===== src/rtl/fft_cfg_reg_bank.sv =====
// rtl/fft_cfg_reg_bank.sv - FFT configuration register bank, shadow/active with idle-gated commit FSM
// Optional illegal-address error pulse is built only when CFG_ERR_EN is defined.
module fft_cfg_reg_bank #(
    parameter int NUM_REGS  = 4,
    parameter int DATA_W    = 8,
    parameter int ADDR_W    = 2,
    parameter int PNT_W     = 3,
    parameter int PNT_MAX   = 7,
    parameter int RESET_VAL = 0
) (
    input  logic                       clk,
    input  logic                       rst,
    input  logic                       cfg_wen,
    input  logic                       cfg_ren,
    input  logic [ADDR_W-1:0]          cfg_addr,
    input  logic [DATA_W-1:0]          cfg_wdata,
    output logic [DATA_W-1:0]          cfg_rdata,
    output logic                       cfg_ready,
    input  logic                       commit_req,
    input  logic                       fft_busy,
    output logic [NUM_REGS*DATA_W-1:0] cfg_active,
    output logic                       cfg_pending,
    output logic                       cfg_done,
    output logic                       cfg_err
);

    typedef enum logic [1:0] {
        ST_IDLE,
        ST_WAIT,
        ST_APPLY
    } state_t;

    state_t state_q, state_d;

    logic [DATA_W-1:0] shadow_q [NUM_REGS];
    logic [DATA_W-1:0] shadow_d [NUM_REGS];
    logic [DATA_W-1:0] active_q [NUM_REGS];
    logic [DATA_W-1:0] active_d [NUM_REGS];

    logic [DATA_W-1:0] rdata_q, rdata_d;
    logic              ready_q, ready_d;
    logic              pending_q, pending_d;
    logic              done_q, done_d;

    logic              addr_ok;
    logic              wr_ok;
    logic              rd_go;
    logic [PNT_W-1:0]  pnt_raw;
    logic [PNT_W-1:0]  pnt_clamped;

    // Widened compares keep the range checks meaningful for every parameter set.
    assign addr_ok     = {1'b0, cfg_addr} < (ADDR_W+1)'(NUM_REGS);
    assign wr_ok       = cfg_wen && addr_ok;
    assign rd_go       = cfg_ren && !cfg_wen;
    assign pnt_raw     = cfg_wdata[PNT_W-1:0];
    assign pnt_clamped = ({1'b0, pnt_raw} > (PNT_W+1)'(PNT_MAX)) ? PNT_W'(PNT_MAX) : pnt_raw;

    always_comb begin
        state_d = state_q;
        case (state_q)
            ST_IDLE: begin
                if (commit_req && pending_q) begin
                    state_d = fft_busy ? ST_WAIT : ST_APPLY;
                end
            end
            ST_WAIT: begin
                if (!fft_busy) begin
                    state_d = ST_APPLY;
                end
            end
            ST_APPLY: state_d = ST_IDLE;
            default:  state_d = ST_IDLE;
        endcase
    end

    always_comb begin
        rdata_d   = '0;
        ready_d   = rd_go;
        pending_d = pending_q;
        done_d    = (state_q == ST_APPLY);
        for (int i = 0; i < NUM_REGS; i++) begin
            shadow_d[i] = shadow_q[i];
            active_d[i] = active_q[i];
            // Active samples the pre-write shadow, so a write in APPLY waits for the next commit.
            if (state_q == ST_APPLY) begin
                active_d[i] = shadow_q[i];
            end
            if (wr_ok && cfg_addr == ADDR_W'(i)) begin
                shadow_d[i] = (i == 0) ? DATA_W'(pnt_clamped) : cfg_wdata;
            end
            if (rd_go && cfg_addr == ADDR_W'(i)) begin
                rdata_d = shadow_q[i];
            end
        end
        if (state_q == ST_APPLY) begin
            pending_d = 1'b0;
        end
        if (wr_ok) begin
            pending_d = 1'b1;
        end
    end

    always_ff @(posedge clk) begin
        if (rst) begin
            state_q   <= ST_IDLE;
            rdata_q   <= '0;
            ready_q   <= 1'b0;
            pending_q <= 1'b0;
            done_q    <= 1'b0;
            for (int i = 0; i < NUM_REGS; i++) begin
                shadow_q[i] <= DATA_W'(RESET_VAL);
                active_q[i] <= DATA_W'(RESET_VAL);
            end
        end else begin
            state_q   <= state_d;
            rdata_q   <= rdata_d;
            ready_q   <= ready_d;
            pending_q <= pending_d;
            done_q    <= done_d;
            for (int i = 0; i < NUM_REGS; i++) begin
                shadow_q[i] <= shadow_d[i];
                active_q[i] <= active_d[i];
            end
        end
    end

    always_comb begin
        for (int i = 0; i < NUM_REGS; i++) begin
            cfg_active[i*DATA_W +: DATA_W] = active_q[i];
        end
    end

    assign cfg_rdata   = rdata_q;
    assign cfg_ready   = ready_q;
    assign cfg_pending = pending_q;
    assign cfg_done    = done_q;

`ifdef CFG_ERR_EN
    logic err_q;

    always_ff @(posedge clk) begin
        if (rst) begin
            err_q <= 1'b0;
        end else begin
            err_q <= (cfg_wen || cfg_ren) && !addr_ok;
        end
    end

    assign cfg_err = err_q;
`else
    assign cfg_err = 1'b0;
`endif

endmodule


===== config.mk =====
export PLATFORM = asap7
export DESIGN_NAME = fft_cfg_reg_bank
export DESIGN_NICKNAME = d
export VERILOG_FILES = /design/src/rtl/fft_cfg_reg_bank.sv
export SDC_FILE = /design/constraint.sdc
export NUM_CORES = 1
export LEC_CHECK = 0
export BUFFER_PORTS_ARGS = -buffer_cell BUFx2_ASAP7_75t_R
export CAP_MARGIN = 20
export CORE_MARGIN = 1
export CORE_UTILIZATION = 55
export CORNER = BC
export DETAILED_ROUTE_END_ITERATION = 8
export PLACE_DENSITY = 0.8
export SYNTH_ARGS = -nofsm -noshare
export SYNTH_HDL_FRONTEND = slang
export SYNTH_SLANG_ARGS = --single-unit

===== constraint.sdc =====
# times in ps, capacitances in fF
create_clock -name clk -period 194 [get_ports clk]
set_input_delay 19.4 -clock clk [delete_from_list [all_inputs] [get_ports clk]]
set_output_delay 19.4 -clock clk [all_outputs]
set_load 2 [all_outputs]

===== asap7_excerpts/config.mk =====
# Excerpt of asap7/config.mk
# The design's config.mk overrides what is set with ?=.
export DONT_USE_CELLS          = *x1p*_ASAP7* *xp*_ASAP7*
export DONT_USE_CELLS          += SDF* ICG*
export IO_PLACER_H             ?= M4
export IO_PLACER_V             ?= M5
export PLACE_DENSITY ?= 0.60
export MIN_ROUTING_LAYER       ?= M2
export MIN_CLK_ROUTING_LAYER   ?= M4
export MAX_ROUTING_LAYER       ?= M7

===== asap7_excerpts/tech.lef =====
# Excerpt of asap7/lef/asap7_tech_1x_201209.lef
LAYER M1
  TYPE ROUTING ;
  DIRECTION VERTICAL ;
  PITCH 0.036 ;
  WIDTH 0.018 ;
END M1
LAYER M2
  TYPE ROUTING ;
  DIRECTION HORIZONTAL ;
  WIDTH 0.018 ;
  PITCH 0.045 0.036 ;
END M2
LAYER M3
  TYPE ROUTING ;
  DIRECTION VERTICAL ;
  PITCH 0.036 ;
  WIDTH 0.018 ;
END M3
LAYER M4
  TYPE ROUTING ;
  DIRECTION HORIZONTAL ;
  PITCH 0.048 ;
  WIDTH 0.024 ;
END M4
LAYER M5
  TYPE ROUTING ;
  DIRECTION VERTICAL ;
  PITCH 0.048 ;
  WIDTH 0.024 ;
END M5
LAYER M6
  TYPE ROUTING ;
  DIRECTION HORIZONTAL ;
  PITCH 0.064 ;
  WIDTH 0.032 ;
END M6
LAYER M7
  TYPE ROUTING ;
  DIRECTION VERTICAL ;
  PITCH 0.064 ;
  WIDTH 0.032 ;
  TYPE ROUTING ;
  DIRECTION VERTICAL ;
END M7
# Excerpt of asap7/lef/asap7sc7p5t_28_R_1x_220121a.lef
SITE asap7sc7p5t
  CLASS CORE ;
  SIZE 0.054 BY 0.270 ;
END asap7sc7p5t

===== asap7_excerpts/setRC.tcl =====
# Excerpt of asap7/setRC.tcl
# kohm/um and fF/um, for estimates until the routed wires are extracted.
set_layer_rc -layer M2 -resistance 4.62311E-02 -capacitance 1.84542E-01
set_layer_rc -layer M3 -resistance 3.63251E-02 -capacitance 1.53955E-01
set_layer_rc -layer M4 -resistance 2.03083E-02 -capacitance 1.89434E-01
set_layer_rc -layer M5 -resistance 1.93005E-02 -capacitance 1.71593E-01
set_layer_rc -layer M6 -resistance 1.18619E-02 -capacitance 1.76146E-01
set_layer_rc -layer M7 -resistance 1.25311E-02 -capacitance 1.47030E-01
set_wire_rc -signal -resistance 3.23151E-02 -capacitance 1.73323E-01
set_wire_rc -clock -resistance 5.13971E-02 -capacitance 1.44549E-01

===== asap7_excerpts/cells.lib =====
/* An excerpt, not the whole library; the values are those that the flow read. Cells: for some kinds
   of gate, the type with the most instances after synthesis of the first run. Some cells of the
   worst setup path after layout of the first run are included. Delay tables are given for some arcs
   of that path, cut to the rows and columns near its slews and loads. Further tables are examples,
   with their first few index points only. Units and nominal conditions, the same in each file, are
   given once. Everything else is left out. */
/* asap7/lib/NLDM/asap7sc7p5t_INVBUF_RVT_FF_nldm_220122.lib.gz */
library (asap7sc7p5t_INVBUF_RVT_FF_nldm_211120) {
  delay_model : table_lookup;
  capacitive_load_unit (1,ff);
  leakage_power_unit : "1pW";
  time_unit : "1ps";
  voltage_unit : "1V";
  nom_temperature : 0;
  nom_voltage : 0.77;
  operating_conditions (PVT_0P77V_0C) {
    process : 1;
    temperature : 0;
    voltage : 0.77;
  }
  lu_table_template (delay_template_7x7_x1) {
    variable_1 : input_net_transition;
    variable_2 : total_output_net_capacitance;
  }
  cell (BUFx3_ASAP7_75t_R) {
    area : 0.08748;
    pin (Y) {
      direction : output;
      function : "A";
      max_capacitance : 92.16;
      timing () {
        related_pin : "A";
        timing_sense : positive_unate;
        timing_type : combinational;
        cell_rise (delay_template_7x7_x1) {
          index_1 ("40, 80");
          index_2 ("11.52, 23.04");
          values ( \
            "29.4169, 39.6587", \
            "34.2457, 44.549" \
          );
        }
      }
    }
    pin (A) {
      direction : input;
      capacitance : 0.693513;
      rise_capacitance : 0.693366;
      fall_capacitance : 0.693513;
    }
  }
  cell (INVx1_ASAP7_75t_R) {
    area : 0.04374;
    leakage_power () {
      value : 32.6162;
    }
    pin (Y) {
      direction : output;
      function : "!A";
      max_capacitance : 46.08;
    }
    pin (A) {
      direction : input;
      capacitance : 0.683716;
      rise_capacitance : 0.683678;
      fall_capacitance : 0.683716;
    }
  }
}
/* asap7/lib/NLDM/asap7sc7p5t_OA_RVT_FF_nldm_211120.lib.gz */
library (asap7sc7p5t_OA_RVT_FF_nldm_211120) {
  lu_table_template (delay_template_7x7_x1) {
    variable_1 : input_net_transition;
    variable_2 : total_output_net_capacitance;
  }
  power_lut_template (power_template_7x7_x1) {
    variable_1 : input_transition_time;
    variable_2 : total_output_net_capacitance;
  }
  cell (OA211x2_ASAP7_75t_R) {
    area : 0.11664;
    leakage_power () {
      value : 109.87;
    }
    pin (Y) {
      direction : output;
      function : "(A1 * B * C) + (A2 * B * C)";
      max_capacitance : 92.16;
      timing () {
        related_pin : "A2";
        timing_sense : positive_unate;
        timing_type : combinational;
        cell_rise (delay_template_7x7_x1) {
          index_1 ("10, 20, 40");
          index_2 ("1.44, 2.88, 5.76");
          values ( \
            "20.1129, 22.9737, 27.7527", \
            "22.9453, 25.7867, 30.5321", \
            "27.1119, 30.025, 34.8583" \
          );
        }
      }
      internal_power () {
        related_pin : "C";
        when : "(!A1 * A2 * B)";
        rise_power (power_template_7x7_x1) {
          index_1 ("5, 10");
          index_2 ("1.44, 2.88");
          values ( \
            "0.241871, 0.248194", \
            "0.239628, 0.245737" \
          );
        }
      }
    }
    pin (A1) {
      direction : input;
      capacitance : 0.541166;
      rise_capacitance : 0.536639;
      fall_capacitance : 0.541166;
    }
    pin (A2) {
      direction : input;
      capacitance : 0.570419;
      rise_capacitance : 0.570067;
      fall_capacitance : 0.570419;
    }
    pin (B) {
      direction : input;
      capacitance : 0.437017;
      rise_capacitance : 0.437017;
      fall_capacitance : 0.430291;
    }
    pin (C) {
      direction : input;
      capacitance : 0.447261;
      rise_capacitance : 0.447261;
      fall_capacitance : 0.439142;
    }
  }
}
/* asap7/lib/NLDM/asap7sc7p5t_SIMPLE_RVT_FF_nldm_211120.lib.gz */
library (asap7sc7p5t_SIMPLE_RVT_FF_nldm_250407) {
  lu_table_template (delay_template_7x7) {
    variable_1 : input_net_transition;
    variable_2 : total_output_net_capacitance;
  }
  cell (NAND2x1_ASAP7_75t_R) {
    area : 0.08748;
    pin (Y) {
      direction : output;
      function : "(!A) + (!B)";
      max_capacitance : 46.08;
      timing () {
        related_pin : "A";
        timing_sense : negative_unate;
        timing_type : combinational;
        cell_rise (delay_template_7x7) {
          index_1 ("5, 10, 20");
          index_2 ("2.88, 5.76, 11.52, 23.04");
          values ( \
            "13.6493, 21.2951, 36.4812, 66.7706", \
            "15.3268, 23.0008, 38.2052, 68.507", \
            "18.764, 26.4519, 41.6977, 72.0438" \
          );
        }
      }
    }
    pin (A) {
      direction : input;
      capacitance : 1.07898;
      rise_capacitance : 1.07898;
      fall_capacitance : 1.04531;
    }
    pin (B) {
      direction : input;
      capacitance : 1.08055;
      rise_capacitance : 1.07894;
      fall_capacitance : 1.08055;
    }
  }
}
/* asap7/lib/NLDM/asap7sc7p5t_SEQ_RVT_FF_nldm_220123.lib */
library (asap7sc7p5t_SEQ_RVT_FF_nldm_220123) {
  lu_table_template (delay_template_7x7) {
    variable_1 : input_net_transition;
    variable_2 : total_output_net_capacitance;
  }
  power_lut_template (passive_power_template_7x1) {
    variable_1 : input_transition_time;
  }
  cell (DFFHQNx1_ASAP7_75t_R) {
    area : 0.2916;
    leakage_power () {
      value : 150.698;
    }
    pin (QN) {
      direction : output;
      function : "IQN";
      max_capacitance : 46.08;
      timing () {
        related_pin : "CLK";
        timing_sense : non_unate;
        timing_type : rising_edge;
        cell_rise (delay_template_7x7) {
          index_1 ("20, 40");
          index_2 ("0.72, 1.44, 2.88");
          values ( \
            "37.8917, 41.225, 46.6707", \
            "41.5975, 44.9369, 50.3807" \
          );
        }
      }
    }
    pin (CLK) {
      direction : input;
      capacitance : 0.52201;
      rise_capacitance : 0.517449;
      fall_capacitance : 0.52201;
      internal_power () {
        when : "(!D * !QN)";
        fall_power (passive_power_template_7x1) {
          index_1 ("5, 10");
          values ( \
            "0.729938, 0.724046" \
          );
        }
      }
    }
    pin (D) {
      direction : input;
      capacitance : 0.62135;
      rise_capacitance : 0.62135;
      fall_capacitance : 0.619256;
    }
    ff (IQN,IQNN) {
      clocked_on : "CLK";
      next_state : "!D";
    }
  }
}

# Yosys cells after proc, flatten, opt, wreduce, memory -nomap -nowiden
# Memory sizes are Yosys's and may differ from the RTL's.
# Cells that the tools add are included.
# Widths: inputs -> output; s select.
# word_totals
out_inout_bits	44
latchBits	0
ram_bits	64
mem_bits_ro	0
elab_cells	66
mem_count	2
register_bits	13
inputBits	16
# memory_table
memory	words	word_bits	rd	rd_ports_with_merged_regs	wr	line	source
active_q	4	8	4	0	4	37	logic [DATA_W-1:0] active_q [NUM_REGS];
shadow_q	4	8	4	0	4	35	logic [DATA_W-1:0] shadow_q [NUM_REGS];
# op_classes
n_mul	0
shifts	0
div_mod_pow	0
n_eq_ne	7
reduce_logical	15
magnitude_cmp	0
n_bitwise	8
muxes	29
addsub	0
# ops
operator	count
$mux 8	20
$logic_and 1x1->1	10
$or 1x1->1	8
$eq 2x2->1 const B	3
$mux 2	3
$mux 1	5
$eq 2x1->1 const B	2
$logic_not 2->1	2
$ne 2x2->1 const B	2
$pmux 2 s2	1
$reduce_and 2->1	1
$reduce_bool 2->1	1
$logic_not 1->1	1

# Longest topological paths before layout
# Gate-level depths: netlist of the first run.
# logic_depth
word_depth	7
mapped_depth	6
ltp_nobuf	4

# Worst setup path before layout of the first run
# Ideal clock, no wire load.
# synth_path
path_type	reg2reg
start	register state_q[1]
end	memory active_q[1][5], in the netlist active_q[0][13]
setup_ps	10.1
path_buffers	2
required_ps	183.9
path_stages_with_launch	6
path_slack_ps	53.2
t_arrival_ps	130.7
synth_period_minus_slack_ps	140.8
cell_sequence	DFFHQNx1 > INVx1 > BUFx2 > BUFx3 > AO21x1 > OA211x2
# synth_rtl
item	line	source
start: declaration	33	state_t state_q, state_d;
start signal: assignment	115	state_q <= state_d;
end: declaration	37	

# Use of the excerpt's cells after synthesis of the first run
# synth_cell_usage
cell	count	area_um2
INVx1	71	3.106
DFFHQNx1	67	19.537
OA211x2	54	6.299
NAND2x1	23	2.012
BUFx3	1	0.087
types not in the excerpt (18)	106	10.075
total	322	41.116

# Cell delays on the worst setup path of the routed design of the first run
# Loads are pin plus wire capacitance. Wire resistance can move a delay away from a plain table lookup.
# layout_path_start
path_type	reg2reg
launch_clk_at_ps	45.4
# layout_path_arcs
cell	arc	edge_in_out	wire_delay_in_ps	in_slew_ps	load_fF	arc_delay_ps
DFFHQNx1	CLK -> QN	rise -> rise	0.0	24.3	1.51	42.3
INVx1	A -> Y	rise -> fall	0.1	17.7	1.79	10.6
NAND2x1	A -> Y	fall -> rise	0.1	13.4	7.38	27.8
BUFx3	A -> Y	rise -> rise	0.5	51.1	13.28	29.0
OA211x2	A2 -> Y	rise -> rise	7.0	39.1	0.67	25.4
# layout_path_end
t_arrival_ps	188.2
required_ps	231.5
path_slack_ps	43.3

==> results of run 1 <==
[power by group]
part	internal, mW	total, mW	switching, mW	leakage [nW]
clock network	0.298	0.489	0.191	1.98
registers	0.546	0.560	0.0141	11.0
logic	0.0667	0.134	0.0668	17.9
total	0.911	1.18	0.272	30.9
[repair_timing]
action	4_1_cts	5_1_grt
resized for setup	0	0
hold buffers	14	0
hold endpoints to repair	30	0
[worst max-delay path, stage by stage (launching register included)]
cell                  delay, ps
DFFHQNx1_ASAP7_75t_R         42
INVx1_ASAP7_75t_R            11
NAND2x1_ASAP7_75t_R          28
BUFx3_ASAP7_75t_R            29
OA211x2_ASAP7_75t_R          25
[layout make-up]
type                            count  area, µm²  share of cell area
Tap cell                           62       1.81              0.0375
Tie cell                            6      0.262             0.00544
Sequential cell                    67       19.5               0.405
Inverter                           72       3.16              0.0656
Timing Repair Buffer               74       5.50               0.114
Clock buffer                       16       2.30              0.0477
Multi-Input combinational cell    153       15.7               0.325
[state kept, by name, summed over array words and instances (netlist names)]
name and flops:
active_q 27, shadow_q 27, cfg_rdata 8, state_q 2
cfg_done 1, cfg_pending 1, cfg_ready 1
[cells by family after synthesis]
family / Yosys count
flip-flops: 67
buffers and inverters: 101
AND/OR/NAND/NOR: 42
AO/OA/AOI/OAI: 111
other: 1
[stage by stage]
step,hold slack (ps),power (mW)
2_1_floorplan,19.5,0.688
3_5_place_dp,33.1,0.708
5_1_grt,3.32,1.21
3_3_place_gp,32.6,0.706
6_report,5.89,1.18
4_1_cts,5.52,1.18
[routing by layer]
metal	track usage	vias to the layer above	wire (µm)
M4	0.0361	39	84
M1	-	1173	-
M3	0.154	160	338
M7	0	-	0
M2	0.176	1506	283
M6	0	0	0
M5	0.0360	0	29
[worst paths after layout]
check                                    from                            to  slack (ps)
setup reg to reg      state_q[1]$_SDFFE_PP0P_  active_q[0][14]$_SDFFE_PP0P_          43
setup / recovery      state_q[1]$_SDFFE_PP0P_  active_q[0][14]$_SDFFE_PP0P_          43
hold / removal                   cfg_wdata[6]   shadow_q[2][6]$_SDFFE_PP0P_           6
hold reg to reg   shadow_q[3][4]$_SDFFE_PP0P_       cfg_rdata[4]$_SDFF_PP0_          48
[placed cells by master (no fill, tap or decap)]
| cell type | count |
|---|---|
| BUFx2_ASAP7_75t_R | 77 |
| OR3x1_ASAP7_75t_R | 2 |
| AOI22x1_ASAP7_75t_R | 4 |
| TIELOx1_ASAP7_75t_R | 6 |
| OAI21x1_ASAP7_75t_R | 2 |
| BUFx3_ASAP7_75t_R | 7 |
| BUFx12_ASAP7_75t_R | 2 |
| AND3x1_ASAP7_75t_R | 7 |
| OR3x4_ASAP7_75t_R | 2 |
| OA21x2_ASAP7_75t_R | 1 |
| BUFx4f_ASAP7_75t_R | 2 |
| NOR2x1_ASAP7_75t_R | 3 |
| DFFHQNx1_ASAP7_75t_R | 67 |
| OR4x1_ASAP7_75t_R | 1 |
| AND4x1_ASAP7_75t_R | 1 |
| BUFx24_ASAP7_75t_R | 2 |
| OAI22x1_ASAP7_75t_R | 3 |
| AO21x1_ASAP7_75t_R | 44 |
| INVx2_ASAP7_75t_R | 1 |
| AO22x1_ASAP7_75t_R | 3 |
| INVx1_ASAP7_75t_R | 71 |
| AND2x2_ASAP7_75t_R | 3 |
| NAND2x1_ASAP7_75t_R | 23 |
| OA211x2_ASAP7_75t_R | 54 |
==> summary.md, run 1 <==
| Metric | Value |
|---|---|
| Cell at the root of the clock tree | `BUFx2_ASAP7_75t_R` |
| Post-layout instance count excluding filler cells | `450` |
| Number of buffers created by CTS | `9` |
| DRC | `0` |
| Lkg Pwr | `~30 nW` |
| Number of sinks driven by the clock tree | `67` |
| Startpoint-to-endpoint class of the critical path | `reg2reg` |
| CTS max path bufs | `2` |
| Proportion of netlist area held by the largest area contributor | `0.475` |
| Async set-reset flop share out of synthesis | `0` |
| Detail Placement HPWL | `~530 µm` |
| Total number of vias | `between 2000 and 3000` |
| Actual transition at the worst max-transition pin | `~95 ps` |
| Worst setup slack after placement | `~25 ps` |
| Floorplan die area | `between 100 and 150 µm²` |
| Number of maximum-capacitance constraint violations | `0` |
| Run status | `complete, no violations` |
| Crit share post-route | `0.777` |
| Number of placed I/O pins | `60` |
| Commonest cells in the synthesized netlist | `INVx1_ASAP7_75t_R (71), DFFHQNx1_ASAP7_75t_R (67), OA211x2_ASAP7_75t_R (54), AO21x1_ASAP7_75t_R (44), NAND2x1_ASAP7_75t_R (23)` |
| TritonCTS clock tree | `done` |
| Synth Instances | `between 300 and 400` |
| Placed cell count | `420` |
| Utilization of the core after routing | `0.672` |
| Post-route design area | `about 48 µm²` |
| Initial cell density of the core | `0.572` |
| Combinational family with the most area after synthesis | `compound AO/OA/AOI/OAI gates` |
| Post-detailed-placement cell area | `between 40 and 50 µm²` |
| Worst-skew pair later-pin latency | `45 ps` |
| Unrepaired setup endpoints after global routing | `no` |
| Final sum of negative setup slack | `0 ps` |
| Class of the worst hold path | `in2reg` |
| Share of synthesized cell area in and, or, nand and nor gates | `0.0922` |
| Detailed-route vias per instance | `6.40` |
| Antenna viol nets, final | `0` |
| Cells on worst reg2reg path | `4` |
| Detailed Routing Iterations Pass 1 | `4` |
| Placeable core area | `71.9 µm²` |
| Post-synthesis register bit count | `67` |
| Post-route worst setup slack | `about 43 ps` |
| Synthesized-area fraction occupied by xor and xnor cells | `0` |
| Setup Viol. Count Final | `0` |
| Filler Cells Inserted | `between 300 and 400` |
| Slew HR | `0.703` |
| Nets | `around 400` |
| Share of cells above drive strength 1 | `0.389` |
| Clock Pin Slew Worst Setup and Hold Paths | `26 ps` |
| YS warnings | `1` |
| Maximum number of pins on one net before global-route repair | `a little under 60` |
| Cell variety after synth | `23` |
| Cell depth of the worst min-delay path | `3` |
| Critical Path RT | `roughly 230 ps` |
| Synthesized-area fraction occupied by ao, oa, aoi and oai cells | `0.289` |
| Worst Setup End Kind | `flip-flop` |
| H-tree depth | `3` |
| Top achievable clock speed | `about 6.6 GHz` |
| Detailed Route Iter0 Violations | `54` |
| Element type at the critical path start | `flip-flop` |
| All-Layer GR Usage | `0.0820` |
| CP Data Arrival Time | `~190 ps` |
| Library cell occupying the most area in the post-synthesis netlist | `DFFHQNx1_ASAP7_75t_R` |
| Part of the Yosys area used for sequential elements | `0.475` |
| Skew final | `3.42 ps` |
| Overflow after GRT | `0` |
| Final critical path time including I/O delays and setup | `151 ps` |
| Placer's final routability congestion estimate | `0.547` |
| Adder-Cell Fraction of Synth Area | `0` |
| Antenna diode instance count | `0` |
| Die H | `10.6 µm` |
| Average detailed-routed wire length per instance | `between 1.5 and 2 µm` |
| Die width | `approximately 11 µm` |
| Buffers added on ports | `53` |
| Largest fanout of any net on the critical path | `19` |
| Count leader, synth | `INVx1_ASAP7_75t_R` |
| Vias in the first global route | `about 2700` |
| Prevailing post-synth register cell | `DFFHQNx1_ASAP7_75t_R` |
| Number of hold violations in the final report | `0` |
| Synthesized area divided by synthesized cell count | `0.128 µm²` |
| Max IR drop VDD | `between 7 and 8 mV` |
| Ranking of synthesized cells by area | `DFFHQNx1_ASAP7_75t_R (48%), OA211x2_ASAP7_75t_R (15%), AO21x1_ASAP7_75t_R (9.4%)` |
| Area Growth Syn to Fin | `17.4%` |
| Number of cell rows | `31` |
| Post-synthesis instance area | `41.1 µm²` |
| Cell Pwr Density | `roughly 24000 nW/µm²` |
| Global-route wire length before repair | `between 1 and 1.5 mm` |
| Number of post-CTS setup repair buffers | `0` |
| DRT Wirelength | `approximately 740 µm` |
| Number of max-slew violations in the final report | `0` |
No activity file was read; power rests on OpenSTA's default activity.
==> run 2: changes to the inputs <==
--- a/config.mk
+++ b/config.mk
@@ -5,6 +5,7 @@
 export SDC_FILE = /design/constraint.sdc
 export NUM_CORES = 1
 export LEC_CHECK = 0
+export ABC_AREA = 1
 export BUFFER_PORTS_ARGS = -buffer_cell BUFx2_ASAP7_75t_R
 export CAP_MARGIN = 20
 export CORE_MARGIN = 1
==> constraint.sdc (replaced) <==
# times in ps, capacitances in fF
create_clock -name clk -period 160 [get_ports clk]
set_input_delay 16 -clock clk [delete_from_list [all_inputs] [get_ports clk]]
set_output_delay 16 -clock clk [all_outputs]
set_load 2 [all_outputs]
==> run 2 against run 1 <==
Effect of this change:
- first-iteration DRC count rose by 13%
- sequential cell count did not move
- setup slack got worse by 20 ps
- critical path type unchanged
- area after synthesis rose by 6.1%
- hold slack got worse by 3.7 ps
- die area rose by 4.9%
==> summary.md, run 2 <==
| Metric | Value |
|---|---|
| Synthesized area divided by synthesized cell count | `0.135 µm² (+6.1%)` |
| Area Growth Syn to Fin | `18.7%` |
| Skew final | `3.70 ps (+0.273 ps)` |
| Top metal layer carrying routed signals | `M5` |
| Number of placed I/O pins | `60 (unchanged)` |
| Fraction of power spent switching nets | `0.256 (+0.0261)` |
| Total design power | `1.29 mW (+9.4%)` |
| Slew HR | `0.795 (+0.0911)` |
| Average detailed-routed wire length per instance | `1.60 µm (-2.2%)` |
| Antenna viol nets, final | `0 (unchanged)` |
| Total number of vias | `2902 (+0.83%)` |
| Detailed Routing Iterations Pass 1 | `3 (-1)` |
| Ranking of synthesized cells by area | `DFFHQNx1_ASAP7_75t_R (45%), AOI21x1_ASAP7_75t_R (9.1%), OA211x2_ASAP7_75t_R (7.2%)` |
| Detailed-route vias per instance | `6.17 (-3.5%)` |
| Global-route wire length before repair | `1.26 mm (+5.9%)` |
| Vias in the first global route | `2738 (+0.22%)` |
| Post-route design area | `51.7 µm² (+7.2%)` |
| Run status | `complete, no violations` |
| Cell variety after synth | `25 (+8.7%)` |
| Setup Viol. Count Final | `0 (unchanged)` |
| Placeable core area | `76.5 µm² (+6.5%)` |
| Async set-reset flop share out of synthesis | `0 (unchanged)` |
| CTS max path bufs | `2 (unchanged)` |
| Worst Setup End Kind | `flip-flop` |
| Final sum of negative setup slack | `0 ps (unchanged)` |
| TritonCTS clock tree | `done` |
| Library cell occupying the most area in the post-synthesis netlist | `DFFHQNx1_ASAP7_75t_R` |
| Post-detailed-placement cell area | `48.3 µm² (+7.5%)` |
| Number of cell rows | `32 (+3.2%)` |
| Hold-fix buffers, CTS | `22 (+8)` |
| Most frequent cells in the layout | `BUFx2_ASAP7_75t_R (89), DFFHQNx1_ASAP7_75t_R (67), INVx1_ASAP7_75t_R (54), AOI21x1_ASAP7_75t_R (34), NAND2x1_ASAP7_75t_R (31)` |
| Clock power share | `0.345 (-0.068)` |
| Number of post-CTS setup repair buffers | `0 (unchanged)` |
| Element type at the critical path start | `flip-flop` |
| Sequential power share | `0.529 (+0.055)` |
| Buffers added on ports | `53 (unchanged)` |
| Post-route worst setup slack | `23.3 ps (-20.0 ps)` |
| Post-layout instance count excluding filler cells | `470 (+4.4%)` |
| Top achievable clock speed | `7.31 GHz (+10%)` |
| Utilization of the core after routing | `0.676 (+0.00472)` |
| Prevailing post-synth register cell | `DFFHQNx1_ASAP7_75t_R` |
| Post-CTS resize count | `0 (unchanged)` |
| Net switching power figure | `331 µW (+22%)` |
| Share of cells above drive strength 1 | `0.399 (+0.00984)` |
| CP Data Arrival Time | `174 ps (-14 ps)` |
| Beginning of the worst hold path | `rst` |
| Count leader, synth | `DFFHQNx1_ASAP7_75t_R` |
| Crit share post-route | `0.854 (+0.0777)` |
| Cell-internal power | `963 µW (+5.7%)` |
| Detailed Route Iter0 Violations | `61 (+13%)` |
| Die H | `10.9 µm (+2.4%)` |
| Lkg Pwr | `30.9 nW (about the same)` |
| Crit Reg-Reg Startpoint | `state_q[1]$_SDFFE_PP0P_` |
| Cell at the root of the clock tree | `BUFx2_ASAP7_75t_R` |
| Post-synthesis instance area | `43.6 µm² (+6.1%)` |
| H-tree depth | `3 (unchanged)` |
| Worst R2R Setup Slack | `23 ps (-20 ps)` |
| Detail Placement HPWL | `565 µm (+6.5%)` |
| Number of max-slew violations in the final report | `0 (unchanged)` |
| Placed cell count | `430 (+2.4%)` |
| Floorplan die area | `119 µm² (+4.9%)` |
| M3 wirelength from detailed routing | `363 µm (+7.4%)` |
| DRT Wirelength | `752 µm (+2.2%)` |
| Leading cell type in the layout, fill and taps excluded | `BUFx2_ASAP7_75t_R` |
| Number of maximum-capacitance constraint violations | `0 (unchanged)` |
| M4 WL | `63 µm (-25%)` |
| Combinational Power Share | `0.126 (+0.013)` |
| Worst setup slack after placement | `21.1 ps (-3.45 ps)` |
| Final critical path time including I/O delays and setup | `137 ps (-14.0 ps)` |
| Placer's final routability congestion estimate | `0.520 (-5.0%)` |
| Class of the worst hold path | `in2reg` |
| Post-synthesis register bit count | `67 (unchanged)` |
| Worst-skew pair later-pin latency | `45 ps (about the same)` |
| Number of hold violations in the final report | `0 (unchanged)` |
| Worst hold margin | `2.19 ps (-3.70 ps)` |
| Critical Path RT | `197 ps (-34 ps)` |
| Part of the Yosys area used for sequential elements | `0.448 (-0.0272)` |
| Routed length on M2 | `288 µm (+1.8%)` |
| DRC | `0 (unchanged)` |
| Number of buffers created by CTS | `9 (unchanged)` |
| Synth Instances | `322 (unchanged)` |
| Number of sinks driven by the clock tree | `67 (unchanged)` |
| Proportion of netlist area held by the largest area contributor | `0.448 (-0.0272)` |
| Unrepaired setup endpoints after global routing | `no` |
| Origin of the worst setup path | `state_q[1]$_SDFFE_PP0P_` |
| Actual transition at the worst max-transition pin | `65.7 ps (-29.2 ps)` |
| Largest fanout of any net on the critical path | `21 (+2)` |
| Commonest cells in the synthesized netlist | `DFFHQNx1_ASAP7_75t_R (67), INVx1_ASAP7_75t_R (54), AOI21x1_ASAP7_75t_R (34), NAND2x1_ASAP7_75t_R (31), OA211x2_ASAP7_75t_R (27)` |
| Max IR drop VDD | `6.06 mV (-24%)` |
| Startpoint-to-endpoint class of the critical path | `reg2reg` |
| YS warnings | `1 (unchanged)` |
| Cell Pwr Density | `25000 nW/µm² (+2.1%)` |
| Nets | `418 (+4.8%)` |
| Clock Pin Slew Worst Setup and Hold Paths | `25 ps (about the same)` |
| Antenna diode instance count | `0 (unchanged)` |
| Filler Cells Inserted | `421 (+6.9%)` |
| Maximum number of pins on one net before global-route repair | `32 (-45%)` |
| Overflow after GRT | `0 (unchanged)` |
| Die width | `10.9 µm (+2.4%)` |
| All-Layer GR Usage | `0.0820 (about the same)` |
| Initial cell density of the core | `0.570 (-0.00220)` |
[run 2: cell types whose count changed in the layout (fill, tap and decap cells not counted), moves of 5 or more]
cell                  previous run  this run
AO21x1_ASAP7_75t_R              44         4
AOI21x1_ASAP7_75t_R              0        34
OA211x2_ASAP7_75t_R             54        27
OA21x2_ASAP7_75t_R               1        19
INVx1_ASAP7_75t_R               71        54
NOR2x1_ASAP7_75t_R               3        18
NOR3x1_ASAP7_75t_R               0        14
BUFx2_ASAP7_75t_R               77        89
NAND2x1_ASAP7_75t_R             23        31
AND3x1_ASAP7_75t_R               7         0
AOI211x1_ASAP7_75t_R             0         5
[run 2: routing by layer]
| metal | up-vias | track usage |
|---|---|---|
| M1 | 1186 | - |
| M2 | 1512 | 0.182 |
| M3 | 161 | 0.157 |
| M4 | 43 | 0.0251 |
| M5 | 0 | 0.0378 |
| M6 | 0 | 0 |
| M7 | - | 0 |
[run 2: final cells by class]
class / instances / area [µm²] / share of cell area
sequential: 67 / 19.5 / 0.378
multi-input combinational: 171 / 19.1 / 0.368
timing repair buffer: 88 / 6.74 / 0.130
inverter: 59 / 2.67 / 0.0516
tap: 64 / 1.87 / 0.0361
clock buffer: 15 / 1.62 / 0.0313
tie: 6 / 0.262 / 0.00507
[run 2: kinds of logic after synthesis]
kind of cell           count (synthesis)  share of synthesized area
AOI/OAI and AO/OA                     94                      0.249
buffers and inverters                 83                      0.114
and+or+nand+nor                       77                      0.188
DFF                                   67                      0.448
other                                  1                    0.00100
[run 2: worst paths after layout]
kind	to	depth (start not counted)
worst max-delay path	active_q[0][10]$_SDFFE_PP0P_	4
worst min register to register	shadow_q[2][3]$_SDFFE_PP0P_	1
worst min-delay path	shadow_q[2][7]$_SDFFE_PP0P_	3
worst max register to register	active_q[0][10]$_SDFFE_PP0P_	4
[run 2: worst max-delay path: stages (launching register included)]
cell and delay [ps]:
DFFHQNx1_ASAP7_75t_R 46, NOR2x1_ASAP7_75t_R 21, BUFx6f_ASAP7_75t_R 24, NAND2x1_ASAP7_75t_R 11, OA211x2_ASAP7_75t_R 21
[run 2: power by group through the flow]
stage / combinational [mW] / clock [mW] / sequential [mW]
6_report: 0.163 / 0.447 / 0.684
3_3_place_gp: 0.148 / 0 / 0.710
3_5_place_dp: 0.150 / 0 / 0.710
5_1_grt: 0.171 / 0.463 / 0.686
2_1_floorplan: 0.120 / 0 / 0.707
4_1_cts: 0.162 / 0.447 / 0.685
